**config.mk**
```make
export PLATFORM = asap7
export DESIGN_NAME = bfs_spill_ctrl
export DESIGN_NICKNAME = d
export VERILOG_FILES = /design/src/rtl/bfs_pkg.sv /design/src/rtl/bfs_spill_ctrl.sv
export SDC_FILE = /design/constraint.sdc
export NUM_CORES = 1
export LEC_CHECK = 0
export BUFFER_PORTS_ARGS = -buffer_cell BUFx4_ASAP7_75t_R
export CORE_UTILIZATION = 44
export CORNER = BC
export DETAILED_ROUTE_END_ITERATION = 7
export GPL_TIMING_DRIVEN = 0
export PLACE_DENSITY = 0.71
export SLEW_MARGIN = 40
export SYNTH_ARGS = -nofsm -noshare
export SYNTH_HDL_FRONTEND = slang
export SYNTH_SLANG_ARGS = --single-unit
```
**constraint.sdc**
```tcl
# times in ps, capacitances in fF
create_clock -name clk -period 440 [get_ports clk]
set_input_delay 44 -clock clk [delete_from_list [all_inputs] [get_ports clk]]
set_output_delay 44 -clock clk [all_outputs]
set_load 0.5 [all_outputs]
```
**src/rtl/bfs_pkg.sv**
```systemverilog
// Shared types and constants for the BFS queue spill/refill controller.
package bfs_pkg;

  localparam int unsigned BFS_WORD_W     = 32;
  localparam int unsigned BFS_WORD_BYTES = 4;

  // Controller states: one memory transaction in flight at most.
  typedef enum logic [2:0] {
    ST_IDLE    = 3'd0,
    ST_WR_REQ  = 3'd1,
    ST_RD_REQ  = 3'd2,
    ST_RD_WAIT = 3'd3,
    ST_RD_PUSH = 3'd4
  } bfs_state_e;

endpackage

```
**src/rtl/bfs_spill_ctrl.sv**
```systemverilog
// Spills out-queue entries into a memory ring and refills the in-queue from it,
// preserving FIFO order. Refill takes priority over spill whenever both can run.
module bfs_spill_ctrl
  import bfs_pkg::*;
#(
  parameter int unsigned SPILL_DEPTH = 1024,
  parameter int unsigned ADDR_W      = 32,
  localparam int unsigned PTR_W      = $clog2(SPILL_DEPTH),
  localparam int unsigned CNT_W      = PTR_W + 1
) (
  input  logic                  clk,
  input  logic                  bfs_rst_n,
  input  logic [ADDR_W-1:0]     base_addr,
  input  logic                  outq_empty,
  input  logic [BFS_WORD_W-1:0] outq_data,
  output logic                  outq_deq,
  input  logic                  inq_full,
  output logic                  inq_enq,
  output logic [BFS_WORD_W-1:0] inq_data,
  output logic                  mem_req,
  output logic                  mem_we,
  output logic [ADDR_W-1:0]     mem_addr,
  output logic [BFS_WORD_W-1:0] mem_wdata,
  input  logic                  mem_gnt,
  input  logic                  mem_rvalid,
  input  logic [BFS_WORD_W-1:0] mem_rdata,
  output logic [CNT_W-1:0]      spill_count,
  output logic                  idle
);

  localparam int unsigned ADDR_SHIFT = $clog2(BFS_WORD_BYTES);

  bfs_state_e            r_state;
  logic [PTR_W-1:0]      r_wr_ptr;
  logic [PTR_W-1:0]      r_rd_ptr;
  logic [CNT_W-1:0]      r_count;
  logic [BFS_WORD_W-1:0] r_wdata;
  logic [BFS_WORD_W-1:0] r_inq_data;

  logic                  w_can_rd;
  logic                  w_can_wr;
  logic [PTR_W-1:0]      w_ptr;

  // Eligibility of a refill or a spill while idle.
  assign w_can_rd = (r_count != '0) && !inq_full;
  assign w_can_wr = !outq_empty && (r_count != CNT_W'(SPILL_DEPTH));

  // Address source: write pointer during a write, read pointer otherwise.
  assign w_ptr    = (r_state == ST_WR_REQ) ? r_wr_ptr : r_rd_ptr;
  assign mem_addr = base_addr + (ADDR_W'(w_ptr) << ADDR_SHIFT);

  // Handshake outputs decoded from the state register; dequeue follows the grant.
  assign mem_req     = (r_state == ST_WR_REQ) || (r_state == ST_RD_REQ);
  assign mem_we      = (r_state == ST_WR_REQ);
  assign outq_deq    = (r_state == ST_WR_REQ) && mem_gnt;
  assign inq_enq     = (r_state == ST_RD_PUSH);
  assign idle        = (r_state == ST_IDLE);
  assign mem_wdata   = r_wdata;
  assign inq_data    = r_inq_data;
  assign spill_count = r_count;

  // FSM with ring pointers, occupancy count and data registers.
  always_ff @(posedge clk or negedge bfs_rst_n) begin
    if (!bfs_rst_n) begin
      r_state    <= ST_IDLE;
      r_wr_ptr   <= '0;
      r_rd_ptr   <= '0;
      r_count    <= '0;
      r_wdata    <= '0;
      r_inq_data <= '0;
    end else begin
      case (r_state)
        ST_IDLE: begin
          if (w_can_rd) begin
            r_state <= ST_RD_REQ;
          end else if (w_can_wr) begin
            r_wdata <= outq_data;
            r_state <= ST_WR_REQ;
          end
        end
        ST_WR_REQ: begin
          if (mem_gnt) begin
            r_wr_ptr <= r_wr_ptr + PTR_W'(1);
            r_count  <= r_count + CNT_W'(1);
            r_state  <= ST_IDLE;
          end
        end
        ST_RD_REQ: begin
          if (mem_gnt) begin
            r_state <= ST_RD_WAIT;
          end
        end
        ST_RD_WAIT: begin
          if (mem_rvalid) begin
            r_inq_data <= mem_rdata;
            r_rd_ptr   <= r_rd_ptr + PTR_W'(1);
            r_count    <= r_count - CNT_W'(1);
            r_state    <= ST_RD_PUSH;
          end
        end
        ST_RD_PUSH: begin
          r_state <= ST_IDLE;
        end
        default: begin
          r_state <= ST_IDLE;
        end
      endcase
    end
  end

endmodule

```
==> reports/qor.yml, run 1 <==
syn_inst: 637
die_h_um: 16.2
async_flop_share_pct: 100
cts_tree: "done"
crit_type: "flip-flop to output pin"
rows: 52
gp_congestion: 0.558
yosys.area_share.simple_pct: 20.5
maxCapViolations: 0
cts-root-buf: "BUFx4"
reg2regPathDepth: 14
setup_violations: 0
worstReg2RegStart: "r_state[0]"
hp-class: "input port to asynchronous set/reset pin"
synthAdderAreaFrac_pct: 1.50
netlist_area_um2: 88.2
worst_setup_path_start_kind: "flip-flop"
place_ws_ps: 31.7
crit_start: "r_state[2]"
initial_core_util_pct: 44.6
io_buffers: 209
drive_above_1_share_pct: 42.2
r2r_end: "spill_count[10]"
dpl_cell_area_um2: 117
yosys_warnings: 1
worstSetupEndpoint: "mem_addr[24]"
timing.slew.headroom_pct: 75.2
max-clock-path-buffers: 2
netlist_top_cells_area: "DFFASRHQNx1, AO21x1, XNOR2x2"
core_area_um2: 198
boundaryPins: 214
path_cells: "BUFx6f, AND2x4, AND2x6, AOI21x1, NAND2x1, FAx1, OR2x2, AO31x2, MAJx2, AO21x2, AO32x1, BUFx6f, AND5x2, XOR2x1, BUFx4"
power_density_nw_per_um2: 17600
dp_hpwl_mm: 1.52
outcome: "finished clean"
yosysSeqAreaShare_pct: 42.1
drc_errors: 0
final.min_clock_period_ps: 426
first_global_vias: 6262
slew_viol_final: 0
yosysTopAreaCellShare_pct: 42.1
ys_ff_latch: 98
synth_flop_cell: "DFFASRHQNx1"
nNetsFinal: 1083
synthMostInstantiatedCell: "DFFASRHQNx1"
path_clk_slew_ps: 23
r2r_setup_slack_ps: 32
critPathMaxFanout: 10
synth_commonest_cells: "DFFASRHQNx1, INVx1, AO21x1"
num-fill-cells: 1132
routed_wl_mm: 1.95
hold_violations: 0
synth_comb_area_leader: "simple AND/OR/NAND/NOR gates"
syn_avg_cell_area_um2: 0.138
finalCritPeriodShare_pct: 96.7
drt_pass1_iterations: 3
tightest_slew_ps: 79.3
cts_buffers: 9
cts_sinks: 98
overflow: 0
ys_types: 41
synth_xor_area_share_pct: 11.2
post_drt_wl_per_cell_um: 1.79
timing.final.ws_setup_ps: 14.4
arrival_ps: 382
diodes: 0
initialDrtViolationCount: 100
die_w_um: 16.2
synth_compound_area_share_pct: 16.2
fin_setup_tns_ps: 0
h-tree-depth: 3
dieArea_um2: 261
clk_latency_ps: 50
cp.required_ps: 396
rsz0062_at_grt: "false"
clock_skew_ps: 3.84
max_freq_mhz: 2350
synthToLayoutAreaGrowth_pct: 37.6
cp_common_cell: "BUFx6f"
vias_per_cell: 6.23
final_cell_area_um2: 121
max_stage_delay_ps: 45
grt.total_usage_pct: 9.05
synth_area_leader_cell: "DFFASRHQNx1"
route.antenna.remaining_nets: 0
p_leak_nw: 68.3
grt_pass1_wl_mm: 3.09
endpoint_kind: "output pin"
cp_slowest_cell: "DFFASRHQNx1"
grt_max_degree: 99
vias: 6775
peakVddDrop_mv: 4.14
kinds of logic (layout without fill, tap and decap cells):
group | after synthesis | count (layout)
AOI/OAI and AO/OA | 140 | 140
xor gates and xnor gates | 61 | 61
adders and majority gates | 9 | 9
buffers and inverters | 136 | 385
DFF | 98 | 98
other | 1 | 98
and+or+nand+nor | 192 | 192
cell type report:
type                    count  area [um^2]  area share [%]
multi-input cells         402         43.6            35.9
flip-flops and latches     98         37.1            30.6
repair buffers            237         24.2            20.0
inverters                  98         4.32            3.56
tie cells                  98         4.29            3.53
well taps                 104         3.03            2.50
plain buffers              35         2.78            2.29
clock inverters             6         1.05           0.865
clock buffers               9        0.919           0.757
layout by cell type (no fill, tap or decap), drive strengths merged:
cell type	synthesis	final
CKINVDC	0	2
XOR2	30	30
NAND3	1	1
AO31	1	1
AO32	4	4
AOI21	7	7
OA21	18	18
OR4	11	11
OR2	4	4
AND2	25	25
NOR2	42	42
OA211	9	9
BUF	38	281
OR3	13	13
FA	2	2
OA22	1	1
INV	98	102
NAND2	16	16
OA31	1	1
AND4	25	25
AO22	2	2
XNOR2	31	31
TIEHI	1	98
AOI211	5	5
OR5	2	2
MAJ	7	7
DFFASRHQN	98	98
OAI21	10	10
AND5	6	6
AO221	1	1
AO21	81	81
AND3	47	47
metrics by stage:
stage | instances | hold slack [ps] | total power, mW | util, %
2_1_floorplan | 734 | 27.1 | 1.47 | -
3_3_place_gp | 1047 | 47.6 | 1.90 | 59.0
3_5_place_dp | 1047 | 47.6 | 1.91 | 59.0
4_1_cts | 1065 | 7.08 | 2.10 | 60.1
5_1_grt | 1087 | 4.52 | 2.21 | 61.3
6_report | 1087 | 8.06 | 2.13 | 61.3
worst max-delay path, delay by kind of cell, from the launching register on:
family                   cells  cell delay (ps)
AO/OA/AOI/OAI                4               74
buffers and inverters        3               51
AND/OR/NAND/NOR              5               99
XOR/XNOR                     1               17
flip-flops                   1               45
adder cells (fa/ha/maj)      2               41
routing by layer:
metal	share of wire (%)	vias up	GRT usage [%]	wire, um
M7	0	-	0	0
M6	0	0	0	0
M5	7.2	0	4.03	140
M4	10	150	4.06	201
M3	46	384	16.9	888
M2	37	3559	19.8	718
M1	-	2682	-	-
how the worst min path moves through the flow:
stage                  start            end  slack (ps)  cells after the start
2_1_floorplan      bfs_rst_n    inq_data[0]          27                      0
3_3_place_gp     inq_data[3]    inq_data[3]          48                      2
3_5_place_dp    inq_data[14]   inq_data[14]          48                      2
4_1_cts        outq_data[22]  mem_wdata[22]           7                      2
5_1_grt            bfs_rst_n  mem_wdata[24]           5                      2
6_report           bfs_rst_n   mem_wdata[2]           8                      2
flip-flops by register name, indices dropped and copies added, names as in the netlist:
signal and flops:
inq_data 32, r_rd_ptr 10, spill_count 11, r_state 3, r_wr_ptr 10, mem_wdata 32
report_power, final:
| part | switching [mW] | internal (mW) | leakage (nW) | total [mW] |
|---|---|---|---|---|
| Clock | 0.127 | 0.0612 | 1.18 | 0.188 |
| Combinational | 0.500 | 0.792 | 55.7 | 1.29 |
| Sequential | 0.107 | 0.543 | 11.4 | 0.651 |
| Total | 0.734 | 1.40 | 68.3 | 2.13 |
repair_timing:
item | 4_1_cts | 5_1_grt
setup buffers | 5 | 20
endpoints found under the setup margin | 11 | 9
gates cloned | 0 | 0
pin swaps | 3 | 6
gates resized for setup | 0 | 1
hold endpoints to repair | 0 | 19
hold buffers | 0 | 1
(Power assumes the default switching activity.)
==> run 2: changes to the inputs <==
--- a/config.mk
+++ b/config.mk
@@ -6,11 +6,11 @@
 export NUM_CORES = 1
 export LEC_CHECK = 0
 export BUFFER_PORTS_ARGS = -buffer_cell BUFx4_ASAP7_75t_R
-export CORE_UTILIZATION = 44
+export CORE_UTILIZATION = 50
 export CORNER = BC
 export DETAILED_ROUTE_END_ITERATION = 7
 export GPL_TIMING_DRIVEN = 0
-export PLACE_DENSITY = 0.71
+export PLACE_DENSITY = 0.89
 export SLEW_MARGIN = 40
 export SYNTH_ARGS = -nofsm -noshare
 export SYNTH_HDL_FRONTEND = slang
==> reports/qor.yml, run 2 (synthesis results as in run 1) <==
outcome: "finished clean"
final_cell_area_um2: 121
grt.total_usage_pct: 10.3
wl_m3_um: 945
layoutNonFillerInstCount: 1069
placed_cells: 1039
io_buffers: 209
critPathMaxFanout: 13
p_leak_nw: 67.6
cp_top_family: "simple AND/OR/NAND/NOR gates"
setup_violations: 0
post_drt_wl_per_cell_um: 1.84
cts-root-buf: "BUFx4"
fin_hold_ws_ps: 6.30
cts_tree: "done"
worst_setup_path_start_kind: "flip-flop"
diodes: 0
endpoint_kind: "output pin"
route.antenna.remaining_nets: 0
power_density_nw_per_um2: 17600
dieArea_um2: 234
final_common_cell: "BUFx4"
nNetsFinal: 1072
cts_sinks: 98
timing.final.ws_setup_ps: 12.6
boundaryPins: 214
h-tree-depth: 3
max_freq_mhz: 2340
hold_violations: 0
path_cells: "BUFx6f, AND2x4, AND2x6, AOI21x1, NAND2x1, FAx1, OR2x2, AO31x2, MAJx2, AO21x2, AO32x1, BUFx6f, AND5x2, XOR2x1, BUFx4"
final.min_clock_period_ps: 427
die_h_um: 15.3
multi_input_area_um2: 43.6
slew_viol_final: 0
cp_common_cell: "BUFx6f"
drive_above_1_share_pct: 41.7
final_cell_mix: "BUFx4, DFFASRHQNx1, TIEHIx1"
rows: 48
tightest_slew_ps: 67.4
drc_errors: 0
clk_latency_ps: 50
clock_skew_ps: 3.64
rsz0062_at_grt: "false"
routed_wl_mm: 1.97
grt_pass1_wl_mm: 3.09
hp-class: "input port to asynchronous set/reset pin"
max_stage_delay_ps: 45
seq_area_um2: 37.1
routed.top_layer: "M5"
vias: 6980
num-fill-cells: 840
grt_max_degree: 99
cp_slowest_cell: "DFFASRHQNx1"
cp.required_ps: 396
timing.slew.headroom_pct: 78.9
place_ws_ps: 32.5
gp_congestion: 0.571
vias_per_cell: 6.53
crit_type: "flip-flop to output pin"
drt_pass1_iterations: 4
dp_hpwl_mm: 1.56
core_area_um2: 171
worst-path-buf-inv: 3
drt-m2-wl_um: 628
maxCapViolations: 0
initialDrtViolationCount: 100
initial_core_util_pct: 51.4
path_clk_slew_ps: 23
finalCritPeriodShare_pct: 97.1
cts_buffers: 9
die_w_um: 15.3
dpl_cell_area_um2: 117
synthToLayoutAreaGrowth_pct: 36.7
fin_setup_tns_ps: 0
routed-wl-m4_um: 249
peakVddDrop_mv: 5.18
overflow: 0
max-clock-path-buffers: 2
arrival_ps: 383
first_global_vias: 6428
-- run 2: final cells by class --
class                      instances  share of cell area [%]
clock buffer                      10                   0.907
inverter                          98                    3.59
multi-input combinational        402                    36.2
tie                               98                    3.55
clock inverter                     6                    1.06
timing repair buffer             226                    19.3
buffer                            35                    2.31
sequential                        98                    30.8
tap                               96                    2.32
-- run 2: worst reg2reg max path, stage delays in order, from the launching register on --
cell,delay [ps]
DFFASRHQNx1,45
BUFx6f,16
BUFx3,14
BUFx3,18
OR3x2,32
INVx2,13
BUFx2,25
BUFx2,29
BUFx2,30
FAx1,37
OR4x1,32
AO21x1,17
OR3x1,25
OR4x1,27
AO21x1,18
XNOR2x2,21
-- run 2: what timing repair did --
action,4_1_cts,5_1_grt
endpoints found under the setup margin,11,9
setup buffers,4,10
resized for setup,0,2
hold buffers,0,1
endpoints found under the hold margin,0,15
pin swaps,2,5
-- run 2: routing by layer --
metal  track usage [%]  vias to the layer above
M6                   0                        0
M4                4.79                      151
M3                20.0                      525
M5                4.20                        0
M1                   -                     2662
M7                   0                        -
M2                21.8                     3642
-- run 2: stage by stage --
step           total power, mW  utilization [%]
6_report                  2.13             70.3
5_1_grt                   2.21             70.3
4_1_cts                   2.11             69.4
3_5_place_dp              1.91             68.0
3_3_place_gp              1.90             68.0
2_1_floorplan             1.47                -
-- run 2: final timing paths --
check,start,endpoint,slack [ps],depth (start not counted)
min in group clk,outq_data[12],mem_wdata[12],9,2
setup / recovery,r_state[2],mem_addr[24],13,15
hold reg to reg,inq_data[7],inq_data[7],48,2
max in group asynchronous,bfs_rst_n,spill_count[2],352,4
setup reg to reg,r_state[1],spill_count[10],30,15
hold / removal,bfs_rst_n,mem_wdata[21],6,2
-- run 2: report_power, final --
group | internal, mW | total, mW | leakage (nW) | switching [mW]
logic | 0.772 | 1.27 | 54.8 | 0.502
clock network | 0.0721 | 0.201 | 1.37 | 0.129
registers | 0.543 | 0.653 | 11.4 | 0.110
total | 1.39 | 2.13 | 67.6 | 0.740
==> run 3: changes to the inputs <==
--- a/config.mk
+++ b/config.mk
@@ -6,8 +6,10 @@
 export NUM_CORES = 1
 export LEC_CHECK = 0
 export BUFFER_PORTS_ARGS = -buffer_cell BUFx4_ASAP7_75t_R
+export CORE_MARGIN = 1.2
 export CORE_UTILIZATION = 50
 export CORNER = BC
+export CTS_CLUSTER_DIAMETER = 40
 export DETAILED_ROUTE_END_ITERATION = 7
 export GPL_TIMING_DRIVEN = 0
 export PLACE_DENSITY = 0.89
==> reports/qor.yml, run 3 (synthesis results as in run 1) <==
outcome: "finished clean"
h-tree-depth: 3
peakVddDrop_mv: 4.66
timing.slew.headroom_pct: 76.4
tightest_slew_ps: 75.4
fin_setup_tns_ps: 0
synthToLayoutAreaGrowth_pct: 36.4
initial_core_util_pct: 51.4
hp-class: "input port to asynchronous set/reset pin"
cts_tree: "done"
r2r_end: "spill_count[10]"
die_w_um: 15.7
endpoint_kind: "output pin"
final_cell_mix: "BUFx4, DFFASRHQNx1, TIEHIx1"
boundaryPins: 214
finalPower_mw: 2.12
vias_per_cell: 6.54
wl_m3_um: 925
max_stage_delay_ps: 45
maxCapViolations: 0
dieArea_um2: 246
power_density_nw_per_um2: 17600
timing.final.ws_setup_ps: 12.6
rows: 48
cts_buffers: 9
final.min_clock_period_ps: 427
rsz0062_at_grt: "false"
worst_setup_path_start_kind: "flip-flop"
diodes: 0
cp_slowest_cell: "DFFASRHQNx1"
drt_pass1_iterations: 3
clock_skew_ps: 4.28
post_drt_wl_per_cell_um: 1.86
overflow: 0
cp_common_cell: "BUFx6f"
die_h_um: 15.7
core_area_um2: 171
gp_congestion: 0.565
routed-wl-m4_um: 258
setup_violations: 0
drt-m2-wl_um: 664
r2r_setup_slack_ps: 32
crit_type: "flip-flop to output pin"
p_leak_nw: 67.6
cp_top_family: "simple AND/OR/NAND/NOR gates"
reg2regPathDepth: 14
grt_pass1_wl_mm: 3.10
route.antenna.remaining_nets: 0
dp_hpwl_mm: 1.61
worst-path-buf-inv: 3
finalCritPeriodShare_pct: 97.1
vias: 7016
routed_wl_mm: 1.99
slew_viol_final: 0
clk_latency_ps: 51
drc_errors: 0
max-clock-path-buffers: 2
place_ws_ps: 34.0
cp.required_ps: 396
nNetsFinal: 1075
path_cells: "BUFx6f, AND2x4, AND2x6, AOI21x1, NAND2x1, FAx1, OR2x2, AO31x2, MAJx2, AO21x2, AO32x1, BUFx6f, AND5x2, XOR2x1, BUFx4"
fin_hold_ws_ps: 3.85
drive_above_1_share_pct: 41.8
grt.total_usage_pct: 9.67
critPathMaxFanout: 13
num-fill-cells: 871
cts_sinks: 98
arrival_ps: 383
grt_max_degree: 47
io_buffers: 209
initialDrtViolationCount: 107
final_common_cell: "BUFx4"
cts-root-buf: "BUFx4"
max_freq_mhz: 2340
hold_violations: 0
first_global_vias: 6389
path_clk_slew_ps: 23
worstReg2RegStart: "r_state[0]"
==> run 3: cell types whose count changed in the layout (fill, tap and decap cells not counted) <==
cell	delta
BUFx2	+1
INVx1	+1
BUFx8	-1
INVx4	+2
INVx2	-1
BUFx3	+3
CKINVDCx5p33	-2
==> run 3: repair_timing <==
item	4_1_cts	5_1_grt
cloned	0	0
resized for setup	0	1
pin swaps	3	5
hold buffers	1	0
setup buffers	3	14
endpoints found under the setup margin	10	9
endpoints found under the hold margin	14	0
==> run 3: worst max path at each step <==
stage,startpoint,to,depth (start not counted)
after floorplan,r_state[0],mem_addr[24],14
after global placement,r_state[0],mem_addr[24],15
after detailed placement,r_state[0],mem_addr[24],15
after CTS,r_state[1],mem_addr[24],15
after global routing,r_state[1],mem_addr[24],15
final,r_state[2],mem_addr[24],15
==> run 3: layout make-up <==
cell class / instances / area [um^2] / share of cell area [%]
multi-input combinational: 402 / 43.6 / 36.2
sequential: 98 / 37.1 / 30.9
timing repair buffer: 229 / 23.5 / 19.6
inverter: 98 / 4.32 / 3.59
tie: 98 / 4.29 / 3.56
tap: 96 / 2.80 / 2.33
buffer: 35 / 2.78 / 2.32
clock buffer: 10 / 0.991 / 0.824
clock inverter: 6 / 0.816 / 0.679
==> run 3: worst reg2reg max path: cells and delay by family, from the launching register on <==
family / cells / stage delay (ps)
adders and majority gates: 1 / 35
xor gates and xnor gates: 1 / 21
and+or+nand+nor: 4 / 116
AOI/OAI and AO/OA: 2 / 35
buffers and inverters: 6 / 144
DFF: 1 / 47
==> run 3: per-stage QoR <==
stage,area (um^2),std cells,utilization [%]
after floorplan,92.4,734,-
after global placement,117,1039,68.0
after detailed placement,117,1041,68.4
after CTS,119,1059,69.5
after global routing,120,1072,70.1
final,120,1072,70.1
==> run 3: metal layers <==
layer  vias up  share of wire (%)  global-route usage [%]
M7           -                  0                       0
M6           0                  0                       0
M5           0                7.1                    3.92
M4         153                 13                    4.79
M3         501                 46                    18.9
M2        3696                 33                    20.1
M1        2666                  -                       -
==> run 3: power breakdown <==
| part | total, mW | internal (mW) | switching (mW) |
|---|---|---|---|
| Clock | 0.188 | 0.0631 | 0.125 |
| Sequential | 0.652 | 0.543 | 0.109 |
| Combinational | 1.28 | 0.779 | 0.501 |
| Total | 2.12 | 1.39 | 0.734 |
